`src/rtl/baccarat_deal_ctrl_pkg.sv`:
```
// Shared types and helpers for the baccarat dealing controller.
// Optional build macro: AUTO_DEAL_EN adds the S_CLEAR state used for
// automatic re-dealing.
package baccarat_pkg;

  localparam int unsigned NATURAL_MIN_DEFAULT = 8;

  localparam logic [3:0] RANK_J = 4'd11;
  localparam logic [3:0] RANK_Q = 4'd12;
  localparam logic [3:0] RANK_K = 4'd13;

  typedef enum logic [3:0] {
    S_P1    = 4'd0,
    S_D1    = 4'd1,
    S_P2    = 4'd2,
    S_D2    = 4'd3,
    S_EVAL1 = 4'd4,
    S_P3    = 4'd5,
    S_EVAL2 = 4'd6,
    S_D3    = 4'd7,
    S_FINAL = 4'd8,
    S_DONE  = 4'd9
`ifdef AUTO_DEAL_EN
    ,
    S_CLEAR = 4'd10
`endif
  } state_t;

  // Baccarat point value of a rank: A..9 count face value, 10/J/Q/K and
  // invalid encodings count zero.
  function automatic logic [3:0] card_value(input logic [3:0] rank);
    logic [3:0] v;
    v = 4'd0;
    if ((rank >= 4'd1) && (rank <= 4'd9)) begin
      v = rank;
    end
    return v;
  endfunction

endpackage

```
`src/rtl/baccarat_deal_ctrl_if.sv`:
```
// Controller <-> card datapath signal bundle.
// Optional build macro: AUTO_DEAL_EN adds new_round / clear_hand.
interface baccarat_deal_ctrl_if;
  logic [3:0] pscore;
  logic [3:0] dscore;
  logic [3:0] pcard3;
  logic       load_pcard1;
  logic       load_pcard2;
  logic       load_pcard3;
  logic       load_dcard1;
  logic       load_dcard2;
  logic       load_dcard3;
  logic       player_win_light;
  logic       dealer_win_light;
`ifdef AUTO_DEAL_EN
  logic       new_round;
  logic       clear_hand;
`endif

  // Controller side
  modport master (
    input  pscore, dscore, pcard3,
    output load_pcard1, load_pcard2, load_pcard3,
    output load_dcard1, load_dcard2, load_dcard3,
    output player_win_light, dealer_win_light
`ifdef AUTO_DEAL_EN
    ,
    input  new_round,
    output clear_hand
`endif
  );

  // Datapath / top-level side
  modport slave (
    output pscore, dscore, pcard3,
    input  load_pcard1, load_pcard2, load_pcard3,
    input  load_dcard1, load_dcard2, load_dcard3,
    input  player_win_light, dealer_win_light
`ifdef AUTO_DEAL_EN
    ,
    output new_round,
    input  clear_hand
`endif
  );
endinterface

```
`src/rtl/baccarat_deal_ctrl_dealer_rule.sv`:
```
// Dealer third-card decision, applied after the player has drawn a third
// card. Purely combinational.
module baccarat_dealer_rule (
  input  logic [3:0] dscore,
  input  logic [3:0] pcard3_val,
  output logic       draw
);

  // Draw table indexed by the dealer's two-card score and the player's
  // third-card value; scores of 7 and above (including out-of-range) stand.
  always_comb begin
    draw = 1'b0;
    case (dscore)
      4'd0, 4'd1, 4'd2: draw = 1'b1;
      4'd3:    draw = (pcard3_val != 4'd8);
      4'd4:    draw = (pcard3_val >= 4'd2) && (pcard3_val <= 4'd7);
      4'd5:    draw = (pcard3_val >= 4'd4) && (pcard3_val <= 4'd7);
      4'd6:    draw = (pcard3_val >= 4'd6) && (pcard3_val <= 4'd7);
      default: draw = 1'b0;
    endcase
  end

endmodule

```
`src/rtl/baccarat_deal_ctrl.sv`:
```
// Baccarat dealing sequencer: issues one-cycle card load strobes in dealing
// order, applies the natural and third-card rules to the datapath scores and
// registers the win lights once the hand is complete.
// Optional build macro: AUTO_DEAL_EN (new_round input, clear_hand output,
// S_CLEAR state for starting another hand without reset).
module baccarat_deal_ctrl
  import baccarat_pkg::*;
#(
  parameter int unsigned NATURAL_MIN = NATURAL_MIN_DEFAULT
) (
  input logic                 slow_clock,
  input logic                 resetb,
  baccarat_deal_ctrl_if.master bus
);

  localparam logic [3:0] NAT_THR = 4'(NATURAL_MIN);

  state_t     state_q, state_d;
  logic       player_win_q, player_win_d;
  logic       dealer_win_q, dealer_win_d;
  logic       dealer_draw;
  logic [3:0] pcard3_val;
  logic [5:0] strobes;  // {p1, d1, p2, d2, p3, d3}
`ifdef AUTO_DEAL_EN
  logic       clear_hand;
`endif

  assign pcard3_val = card_value(bus.pcard3);

  baccarat_dealer_rule u_dealer_rule (
    .dscore     (bus.dscore),
    .pcard3_val (pcard3_val),
    .draw       (dealer_draw)
  );

  // State and win-light registers; reset returns to the first deal.
  always_ff @(posedge slow_clock or negedge resetb) begin
    if (!resetb) begin
      state_q      <= S_P1;
      player_win_q <= 1'b0;
      dealer_win_q <= 1'b0;
    end else begin
      state_q      <= state_d;
      player_win_q <= player_win_d;
      dealer_win_q <= dealer_win_d;
    end
  end

  // Next-state, light capture and Moore strobe decode.
  always_comb begin
    state_d      = state_q;
    player_win_d = player_win_q;
    dealer_win_d = dealer_win_q;
    strobes      = 6'b000000;
`ifdef AUTO_DEAL_EN
    clear_hand   = 1'b0;
`endif
    case (state_q)
      S_P1: begin
        strobes = 6'b100000;
        state_d = S_D1;
      end
      S_D1: begin
        strobes = 6'b010000;
        state_d = S_P2;
      end
      S_P2: begin
        strobes = 6'b001000;
        state_d = S_D2;
      end
      S_D2: begin
        strobes = 6'b000100;
        state_d = S_EVAL1;
      end
      S_EVAL1: begin
        if ((bus.pscore >= NAT_THR) || (bus.dscore >= NAT_THR)) begin
          state_d = S_FINAL;
        end else if (bus.pscore <= 4'd5) begin
          state_d = S_P3;
        end else if (bus.dscore <= 4'd5) begin
          state_d = S_D3;
        end else begin
          state_d = S_FINAL;
        end
      end
      S_P3: begin
        strobes = 6'b000010;
        state_d = S_EVAL2;
      end
      S_EVAL2: begin
        state_d = dealer_draw ? S_D3 : S_FINAL;
      end
      S_D3: begin
        strobes = 6'b000001;
        state_d = S_FINAL;
      end
      S_FINAL: begin
        // Scores now include every loaded card; a tie lights both.
        state_d      = S_DONE;
        player_win_d = (bus.pscore >= bus.dscore);
        dealer_win_d = (bus.dscore >= bus.pscore);
      end
      S_DONE: begin
`ifdef AUTO_DEAL_EN
        if (bus.new_round) begin
          state_d      = S_CLEAR;
          player_win_d = 1'b0;
          dealer_win_d = 1'b0;
        end
`endif
      end
`ifdef AUTO_DEAL_EN
      S_CLEAR: begin
        clear_hand = 1'b1;
        state_d    = S_P1;
      end
`endif
      default: begin
        state_d = S_P1;
      end
    endcase
  end

  assign bus.load_pcard1      = strobes[5];
  assign bus.load_dcard1      = strobes[4];
  assign bus.load_pcard2      = strobes[3];
  assign bus.load_dcard2      = strobes[2];
  assign bus.load_pcard3      = strobes[1];
  assign bus.load_dcard3      = strobes[0];
  assign bus.player_win_light = player_win_q;
  assign bus.dealer_win_light = dealer_win_q;
`ifdef AUTO_DEAL_EN
  assign bus.clear_hand       = clear_hand;
`endif

endmodule

```
`src/flat_wrapper.sv`:
```
// flat-port wrapper written by rule: the top's interface ports become plain ports
module baccarat_deal_ctrl_flat import baccarat_pkg::*;
#(
  parameter int unsigned NATURAL_MIN = NATURAL_MIN_DEFAULT
)
  (slow_clock, resetb, bus_pscore, bus_dscore, bus_pcard3, bus_load_pcard1, bus_load_pcard2, bus_load_pcard3, bus_load_dcard1, bus_load_dcard2, bus_load_dcard3, bus_player_win_light, bus_dealer_win_light);
  baccarat_deal_ctrl_if bus_i ();
  input logic slow_clock;
  input logic resetb;
  input wire logic [$bits(bus_i.pscore)-1:0] bus_pscore;
  input wire logic [$bits(bus_i.dscore)-1:0] bus_dscore;
  input wire logic [$bits(bus_i.pcard3)-1:0] bus_pcard3;
  output wire logic [$bits(bus_i.load_pcard1)-1:0] bus_load_pcard1;
  output wire logic [$bits(bus_i.load_pcard2)-1:0] bus_load_pcard2;
  output wire logic [$bits(bus_i.load_pcard3)-1:0] bus_load_pcard3;
  output wire logic [$bits(bus_i.load_dcard1)-1:0] bus_load_dcard1;
  output wire logic [$bits(bus_i.load_dcard2)-1:0] bus_load_dcard2;
  output wire logic [$bits(bus_i.load_dcard3)-1:0] bus_load_dcard3;
  output wire logic [$bits(bus_i.player_win_light)-1:0] bus_player_win_light;
  output wire logic [$bits(bus_i.dealer_win_light)-1:0] bus_dealer_win_light;
  assign bus_i.pscore = bus_pscore;
  assign bus_i.dscore = bus_dscore;
  assign bus_i.pcard3 = bus_pcard3;
  assign bus_load_pcard1 = bus_i.load_pcard1;
  assign bus_load_pcard2 = bus_i.load_pcard2;
  assign bus_load_pcard3 = bus_i.load_pcard3;
  assign bus_load_dcard1 = bus_i.load_dcard1;
  assign bus_load_dcard2 = bus_i.load_dcard2;
  assign bus_load_dcard3 = bus_i.load_dcard3;
  assign bus_player_win_light = bus_i.player_win_light;
  assign bus_dealer_win_light = bus_i.dealer_win_light;
  baccarat_deal_ctrl #(.NATURAL_MIN(NATURAL_MIN)) u_core (.slow_clock(slow_clock), .resetb(resetb), .bus(bus_i));
endmodule
```
`config.mk`:
```
export PLATFORM = ihp-sg13g2
export DESIGN_NAME = baccarat_deal_ctrl_flat
export DESIGN_NICKNAME = d
export VERILOG_FILES = /design/src/rtl/baccarat_deal_ctrl_pkg.sv /design/src/rtl/baccarat_deal_ctrl_if.sv /design/src/rtl/baccarat_deal_ctrl_dealer_rule.sv /design/src/rtl/baccarat_deal_ctrl.sv /design/src/flat_wrapper.sv
export SDC_FILE = /design/constraint.sdc
export NUM_CORES = 1
export LEC_CHECK = 0
export ABC_CLOCK_PERIOD_IN_PS = 1200
export BUFFER_PORTS_ARGS = -buffer_cell sg13g2_buf_2
export CAP_MARGIN = 20
export CORE_AREA = 35 35 98 101
export CTS_CLUSTER_DIAMETER = 60
export DETAILED_ROUTE_END_ITERATION = 16
export DIE_AREA = 0 0 133 136
export SYNTH_ARGS = -nofsm -noshare
export SYNTH_HDL_FRONTEND = slang
export SYNTH_SLANG_ARGS = --single-unit
```
`constraint.sdc`:
```
create_clock -name slow_clock -period 1.2 [get_ports slow_clock]
set_clock_uncertainty 0.05 [all_clocks]
set_input_delay 0.18 -clock slow_clock [delete_from_list [all_inputs] [get_ports slow_clock]]
set_output_delay 0.18 -clock slow_clock [all_outputs]
set_load 0.005 [all_outputs]
```
==> reports/summary.txt, run 1 <==
Post-layout nets: 120
DR vias/cell: 6.077
Die X: 133 µm
H-Tree Depth: 1
filler cell count: 283
I/O Buffers: 21
DR DRC count: 0
Iter 0 DRT Violations: 45
CTS tree: done
Max Slew Vio Count: 0
RSZ-0062 raised after global routing: no
CTS-repair resized insts: 0
Yosys cell types: 25
final hold slack: 0.2166 ns
peak supply drop: 2.342 mV
hpwl dp: 2.265 mm
commonest cells after routing, fill and taps aside: buf_2, nand2_1, nor2_1, inv_1, dfrbpq_1
Tap Count: 0
register bit total from synthesis: 6
die height: 136 µm
Root Buffer: buf_2
final hold vios: 0
max_slew headroom: 93.49%
LEAKAGE: 0.1618 µW
Setup WS post-layout: 0.1713 ns
clk slew on worst S/H paths: 0.04 ns
area leader, netlist: dfrbpq_1
worst skew pair latency: 0.14 ns
commonest non-fill, non-tap cell in the layout: buf_2
DP Area: 0.001174 mm²
Sink Count: 6
Setup TNS: 0 ns
Site Rows: 16
Critical Path Sink Type: output pin
Tmin final: 1.029 ns
Starting Density: 26.67%
initial antenna violation count: 0
share of cells above drive strength 1: 25.96%
Antenna Violating Nets Remaining: 0
Core ar.: 0.003803 mm²
largest net degree at the start of global routing: 9
Mapped Avg Cell Area: 12.68 µm²
Least-Margin Pin Slew: 0.1633 ns
Setup-failing EPs final: 0
area grow syn2layout: 18.43%
final WL: 2.630 mm
synth top area cells: dfrbpq_1, nand2_1, nor2_1
Top Ports: 22
reg-to-reg slack, setup: 0.25 ns
synthesized net count: 94
crit path launch: u_core.state_q[1]
worst r2r src: u_core.state_q[2]
Via Count: 632
Syn Inst Count: 80
pre-CTS setup slack: 0.2109 ns
Ys Warns: 1
global-route wire length before repair: 3.909 mm
share of the synthesized area in the top cell type: 28.98%
Max clock buf depth: 2
post-synthesis cell area: 0.001014 mm²
Tot GR Track Use: 1.998%
max-fanout violation count: 0
cts hold-fix bufs: 0
vias in the first global route: 623
ratio of final minimum period to clock period: 85.73%
post-route cell area: 0.001201 mm²
Die ar.: 0.01809 mm²
final RePlAce weighted congestion: 0.4799
gr ovfl total: 0
Tot Pwr: 971.9 µW
Setup crit start kind: register
wire length per cell after detailed routing: 25.29 µm
sequential element share of the synthesized area: 28.98%
highest clock rate: 972.1 MHz
Critical Path RT: 0.97 ns
CTS Buf Count: 3
status: completed
postcts setup bufs: 0
1st-pass router iterations: 4
ant diodes: 0
Max FO, Critical Path: 6
power density cells: 809.2 mW/mm²
WS Path Type: register to output pin
max-cap viol count: 0
Hold Crit Class: input pin to asynchronous set/reset pin
Arr. time, crit path: 0.80 ns
path summary, 6_finish.rpt:
check,end,cells past startpoint
worst max-delay path,bus_load_dcard1,4
worst min-delay path,u_core.bus.player_win_light,1
worst max register to register,u_core.state_q[3],4
worst min register to register,u_core.bus.dealer_win_light,2
max in group asynchronous,u_core.state_q[3],1
min in group slow_clock,u_core.state_q[2],4
logic make-up after synthesis:
logic type,synth area share (%)
AOI/OAI and AO/OA,17.34
xor gates and xnor gates,4.294
buffers and inverters,8.946
DFF,28.98
muxes,1.789
and+or+nand+nor,38.65
cell usage after synthesis:
master	count
nor3_1	2
nand4_1	1
o21ai_1	5
nand2b_1	4
mux2_1	1
xor2_1	3
a21oi_2	1
nand3b_1	3
buf_8	1
inv_1	7
nor2b_2	1
dfrbpq_1	6
a21o_1	2
nor4_1	4
buf_4	2
or4_1	1
nand3_1	4
nor2_1	10
a21oi_1	2
a22oi_1	4
nand2_1	11
nand2_2	1
a221oi_1	2
or2_1	1
and2_1	1
critical path, stage by stage (launching register included):
cell,delay (ns)
dfrbpq_1,0.22
inv_1,0.12
nand2_1,0.10
nor3_1,0.10
buf_2,0.12
per-stage QoR:
stage | cells | util [%]
2_1_floorplan | 80 | -
3_3_place_gp | 101 | 30.87
3_5_place_dp | 101 | 30.87
4_1_cts | 104 | 31.58
5_1_grt | 104 | 31.58
6_report | 104 | 31.58
state kept, by name (all words and copies together) (netlist names):
| register | cells |
|---|---|
| u_core.state_q | 4 |
| u_core.bus.player_win_light | 1 |
| u_core.bus.dealer_win_light | 1 |
power breakdown:
group | total, µW | switching (µW) | internal (µW)
combinational | 422 | 225 | 197
sequential | 457 | 61.3 | 395
clock | 93.1 | 43.9 | 49.0
total | 972 | 330 | 641
layer usage:
| metal | vias up | routed length, µm | track usage, % |
|---|---|---|---|
| Metal4 | 0 | 34 | 0 |
| Metal2 | 289 | 1321 | 4.412 |
| Metal1 | 331 | - | - |
| Metal3 | 12 | 1274 | 3.654 |
| Metal5 | - | 0 | 0 |
area by class of cell:
type,count,area (µm²),share of cell area (%)
flip-flops and latches,6,293.9,24.47
repair buffers,24,212.3,17.67
clock buffers,3,27.22,2.266
multi-input cells,64,629.6,52.42
inverters,7,38.10,3.172
No activity file was read; power rests on OpenSTA's default activity.
==> run 2, diff against run 1 <==
- ABC_AREA: unset -> 1
==> reports/summary.txt, run 2 <==
Setup TNS: 0 ns (unchanged)
Tap Count: 0 (unchanged)
Hold Crit Class: input pin to asynchronous set/reset pin
final hold vios: 0 (unchanged)
Site Rows: 16 (unchanged)
final WL: 2.434 mm (-7.5%)
Critical Path Sink Type: output pin
Via Count: 555 (-12%)
I/O Buffers: 21 (unchanged)
Antenna Violating Nets Remaining: 0 (unchanged)
max_slew headroom: 94.97% (+1.5 points)
Max Slew Vio Count: 0 (unchanged)
Root Buffer: buf_2
clk slew on worst S/H paths: 0.04 ns (about the same)
worst skew pair latency: 0.14 ns (about the same)
ant diodes: 0 (unchanged)
Post-layout nets: 127 (+5.8%)
Arr. time, crit path: 0.79 ns (about the same)
CTS-repair resized insts: 0 (unchanged)
Iter 0 DRT Violations: 9 (-80%)
Sink Count: 6 (unchanged)
RR Endpoint: u_core.bus.player_win_light
ratio of final minimum period to clock period: 85.18% (-0.55 points)
max-fanout violation count: 0 (unchanged)
area leader, netlist: dfrbpq_1
wire length per cell after detailed routing: 21.93 µm (-13%)
DP Area: 0.001147 mm² (-2.3%)
commonest non-fill, non-tap cell in the layout: nand2_1
register bit total from synthesis: 6 (unchanged)
Core ar.: 0.003803 mm² (unchanged)
gr ovfl total: 0 (unchanged)
top cells by count, synth: nand2_1, inv_1, nand3_1, nor2_1, dfrbpq_1
share of the synthesized area in the top cell type: 30.74% (+1.8 points)
Ys Warns: 1 (unchanged)
post-route cell area: 0.001174 mm² (-2.3%)
Yosys cell types: 18 (-28%)
sequential element share of the synthesized area: 30.74% (+1.8 points)
DR vias/cell: 5.000 (-18%)
Max clock buf depth: 2 (unchanged)
Setup crit start kind: register
final core occ: 30.87% (-0.72 points)
Tmin final: 1.022 ns (-0.006573 ns)
synthesized net count: 101 (+7.4%)
filler cell count: 276 (-2.5%)
LEAKAGE: 0.1665 µW (+2.9%)
Syn Inst Count: 87 (+8.8%)
synth top area cells: dfrbpq_1, nand2_1, inv_1
worst setup path endpoint: bus_load_pcard3
ys flop type: dfrbpq_1
area grow syn2layout: 22.77%
cells on worst reg2reg path: 4 (unchanged)
worst r2r src: u_core.state_q[1]
hpwl dp: 2.206 mm (-2.6%)
post-synthesis cell area: 956.2 µm² (-5.7%)
reg-to-reg slack, setup: 0.36 ns (+0.11 ns)
Mapped Avg Cell Area: 10.99 µm² (-13%)
Setup-failing EPs final: 0 (unchanged)
Tot GR Track Use: 1.854% (-0.14 points)
highest clock rate: 978.3 MHz (+0.64%)
1st-pass router iterations: 4 (unchanged)
peak supply drop: 1.952 mV (-17%)
Starting Density: 25.14% (-1.5 points)
power density cells: 755.1 mW/mm² (-6.7%)
count leader, synth: nand2_1
status: completed
Critical Path RT: 0.97 ns (about the same)
H-Tree Depth: 1 (unchanged)
global-route wire length before repair: 3.643 mm (-6.8%)
Least-Margin Pin Slew: 0.1262 ns (-0.03715 ns)
CTS Buf Count: 3 (unchanged)
vias in the first global route: 588 (-5.6%)
DR DRC count: 0 (unchanged)
CTS tree: done
Top Ports: 22 (unchanged)
crit path launch: u_core.state_q[0]
largest net degree at the start of global routing: 7 (-2)
cts hold-fix bufs: 0 (unchanged)
WS Path Type: register to output pin
max-cap viol count: 0 (unchanged)
initial antenna violation count: 0 (unchanged)
share of cells above drive strength 1: 27.93% (+2.0 points)
Die ar.: 0.01809 mm² (unchanged)
postcts setup bufs: 0 (unchanged)
final RePlAce weighted congestion: 0.5307 (+11%)
number of flip-flops in the largest register: 4 (unchanged)
RSZ-0062 raised after global routing: no
largest reg by FF count: u_core.state_q
commonest cells after routing, fill and taps aside: nand2_1, buf_2, inv_1, nand3_1, nor2_1
Die X: 133 µm (unchanged)
Max FO, Critical Path: 3 (-3)
die height: 136 µm (unchanged)
-- run 2: changes by cell type in the layout (fill, tap and decap cells not counted), moves of 3 or more --
cell / change
nand2_1: +14
inv_1: +8
nand3_1: +5
a22oi_1: -4
nor2_2: +4
nor2b_1: +4
nor4_1: -4
o21ai_1: -4
buf_1: -3
-- run 2: worst min-delay path by stage --
stage / start / endpoint / slack, ns / cells past startpoint
after floorplan: resetb / u_core.bus.dealer_win_light / 0.23 / 0
after global placement: u_core.bus.dealer_win_light / u_core.bus.dealer_win_light / 0.23 / 2
after detailed placement: u_core.bus.dealer_win_light / u_core.bus.dealer_win_light / 0.23 / 2
after CTS: resetb / u_core.bus.dealer_win_light / 0.21 / 1
after global routing: resetb / u_core.bus.dealer_win_light / 0.21 / 1
final: resetb / u_core.bus.dealer_win_light / 0.21 / 1
-- run 2: cell type report --
class	instances	area, µm²	share of cell area, %
Inverter	16	88.91	7.573
Timing Repair Buffer	21	190.5	16.23
Sequential cell	6	293.9	25.04
Multi-Input combinational cell	65	573.4	48.84
Clock buffer	3	27.22	2.318
-- run 2: power by group --
| group | internal, µW | total (µW) | switching (µW) |
|---|---|---|---|
| combinational | 172 | 363 | 190 |
| sequential | 393 | 433 | 39.4 |
| clock | 49.0 | 91.4 | 42.3 |
-- run 2: stage by stage --
stage	hold slack, ns	setup slack (ns)	power, µW	instances
floorplan	0.2270	0.4400	651.7	87
global placement	0.2343	0.3152	802.0	108
detailed placement	0.2316	0.3034	804.5	108
CTS	0.2099	0.1765	896.6	111
global route	0.2089	0.08500	949.0	111
finish	0.2080	0.1779	886.5	111
-- run 2: critical path: stages (launching register included) --
cell	delay [ns]
dfrbpq_1	0.20
inv_1	0.06
nor2_1	0.11
nand2_1	0.13
inv_1	0.06
buf_2	0.08
-- run 2: kinds of logic after synthesis --
| logic type | synth area share, % |
|---|---|
| simple gates | 52.18 |
| flops | 30.74 |
| compound gates | 2.846 |
| xor+xnor | 3.036 |
| mux | 1.898 |
| buf+inv | 9.298 |
-- run 2: per-layer routing --
metal | vias up | track usage [%] | wire length, µm
Metal4 | 0 | 0 | 1
Metal5 | - | 0 | 0
Metal1 | 320 | - | -
Metal2 | 233 | 3.803 | 1122
Metal3 | 2 | 3.615 | 1310
==> run 3, diff against run 2 <==
- RECOVER_POWER: unset -> 25
- SETUP_SLACK_MARGIN: unset -> 0.1
==> reports/summary.txt, run 3 (synthesis gave the netlist of run 2 again) <==
status: completed
Starting Density: 25.14% (unchanged)
DR vias/cell: 4.955 (-0.90%)
CTS-repair resized insts: 0 (unchanged)
ratio of final minimum period to clock period: 82.74% (-2.4 points)
Tmin final: 0.9929 ns (-0.02926 ns)
number of flip-flops in the largest register: 4 (unchanged)
cts hold-fix bufs: 0 (unchanged)
final hold slack: 0.2411 ns (+0.03317 ns)
hpwl dp: 2.206 mm (unchanged)
Sink Count: 6 (unchanged)
final hold vios: 0 (unchanged)
Max clock buf depth: 2 (unchanged)
final RePlAce weighted congestion: 0.5307 (unchanged)
Antenna Violating Nets Remaining: 0 (unchanged)
DR DRC count: 0 (unchanged)
postcts setup bufs: 0 (unchanged)
largest net degree at the start of global routing: 7 (unchanged)
Setup TNS: 0 ns (unchanged)
highest clock rate: 1007 MHz (+2.9%)
global-route wire length before repair: 3.643 mm (unchanged)
ant diodes: 0 (unchanged)
max-fanout violation count: 0 (unchanged)
critical path's largest stage delay: 0.21 ns (about the same)
share of cells above drive strength 1: 27.93% (unchanged)
Setup WS post-layout: 0.2071 ns (+0.02926 ns)
Arr. time, crit path: 0.76 ns (-0.03 ns)
die height: 136 µm (unchanged)
WS Path Type: register to output pin
Tap Count: 0 (unchanged)
pre-CTS setup slack: 0.3034 ns (unchanged)
Max stage delay cell, worst path: dfrbpq_1
CP cell instances: nor2_1, nor2b_1, buf_2
RSZ-0062 raised after global routing: no
1st-pass router iterations: 4 (unchanged)
clk slew on worst S/H paths: 0.04 ns (about the same)
Least-Margin Pin Slew: 0.1576 ns (+0.03140 ns)
area grow syn2layout: 22.96%
Hold Crit Class: register to register
power density cells: 755.3 mW/mm² (about the same)
Buf+Inv Stages, Crit Path: 1 (-2)
final WL: 2.433 mm (about the same)
Post-layout nets: 127 (unchanged)
reg-to-reg slack, setup: 0.36 ns (about the same)
CTS tree: done
worst skew pair latency: 0.14 ns (about the same)
Tot GR Track Use: 1.854% (unchanged)
wire length per cell after detailed routing: 21.92 µm (about the same)
delay-heaviest family, CP: simple AND/OR/NAND/NOR gates
I/O Buffers: 21 (unchanged)
Setup-failing EPs final: 0 (unchanged)
Site Rows: 16 (unchanged)
Critical Path Sink Type: output pin
commonest non-fill, non-tap cell in the layout: nand2_1
Root Buffer: buf_2
peak supply drop: 2.019 mV (+3.4%)
Top Ports: 22 (unchanged)
Core ar.: 0.003803 mm² (unchanged)
largest reg by FF count: u_core.state_q
CTS Buf Count: 3 (unchanged)
LEAKAGE: 0.1661 µW (-0.25%)
max_slew headroom: 93.72% (-1.3 points)
H-Tree Depth: 1 (unchanged)
gr ovfl total: 0 (unchanged)
Max Slew Vio Count: 0 (unchanged)
Die X: 133 µm (unchanged)
initial antenna violation count: 0 (unchanged)
Iter 0 DRT Violations: 8 (-1)
Setup crit start kind: register
Via Count: 550 (-0.90%)
commonest cells after routing, fill and taps aside: nand2_1, buf_2, inv_1, nand3_1, nor2_1
Die ar.: 0.01809 mm² (unchanged)
max-cap viol count: 0 (unchanged)
vias in the first global route: 588 (unchanged)
Critical Path RT: 0.97 ns (about the same)
Max FO, Critical Path: 5 (+2)
## run 3: path summary, 6_finish.rpt
kind / cells past startpoint / from / to
hold reg to reg: 2 / u_core.bus.dealer_win_light / u_core.bus.dealer_win_light
setup reg to reg: 4 / u_core.state_q[1] / u_core.bus.player_win_light
setup / recovery: 3 / u_core.state_q[3] / bus_load_dcard2
hold / removal: 2 / u_core.bus.dealer_win_light / u_core.bus.dealer_win_light
max in group asynchronous: 1 / resetb / u_core.state_q[1]
min in group asynchronous: 1 / resetb / u_core.bus.dealer_win_light
## run 3: power by group
part           switching (µW)  internal, µW
clock                    42.4          49.0
combinational             192           172
sequential               39.1           393
## run 3: per-stage QoR
step           cells  utilization (%)  total power, µW  cell area, µm²
6_report         111            30.92            888.0            1176
5_1_grt          111            30.92            951.5            1176
4_1_cts          111            30.87            896.6            1174
3_5_place_dp     108            30.15            804.5            1147
3_3_place_gp     108            30.15            802.0            1147
2_1_floorplan     87                -            651.7           956.2
## run 3: layout make-up
type	instances	area (µm²)
Timing Repair Buffer	21	188.7
Multi-Input combinational cell	65	577.0
Fill cell	277	2627
Sequential cell	6	293.9
Inverter	16	88.91
Clock buffer	3	27.22
## run 3: layer usage
layer | track usage, % | wire (µm)
Metal2 | 3.803 | 1123
Metal3 | 3.615 | 1308
Metal5 | 0 | 0
Metal4 | 0 | 1
## run 3: tightest hold or removal path, stage by stage (launching register included)
cell and delay, ns:
dfrbpq_1 0.18, nand2_1 0.04, nand2_1 0.04
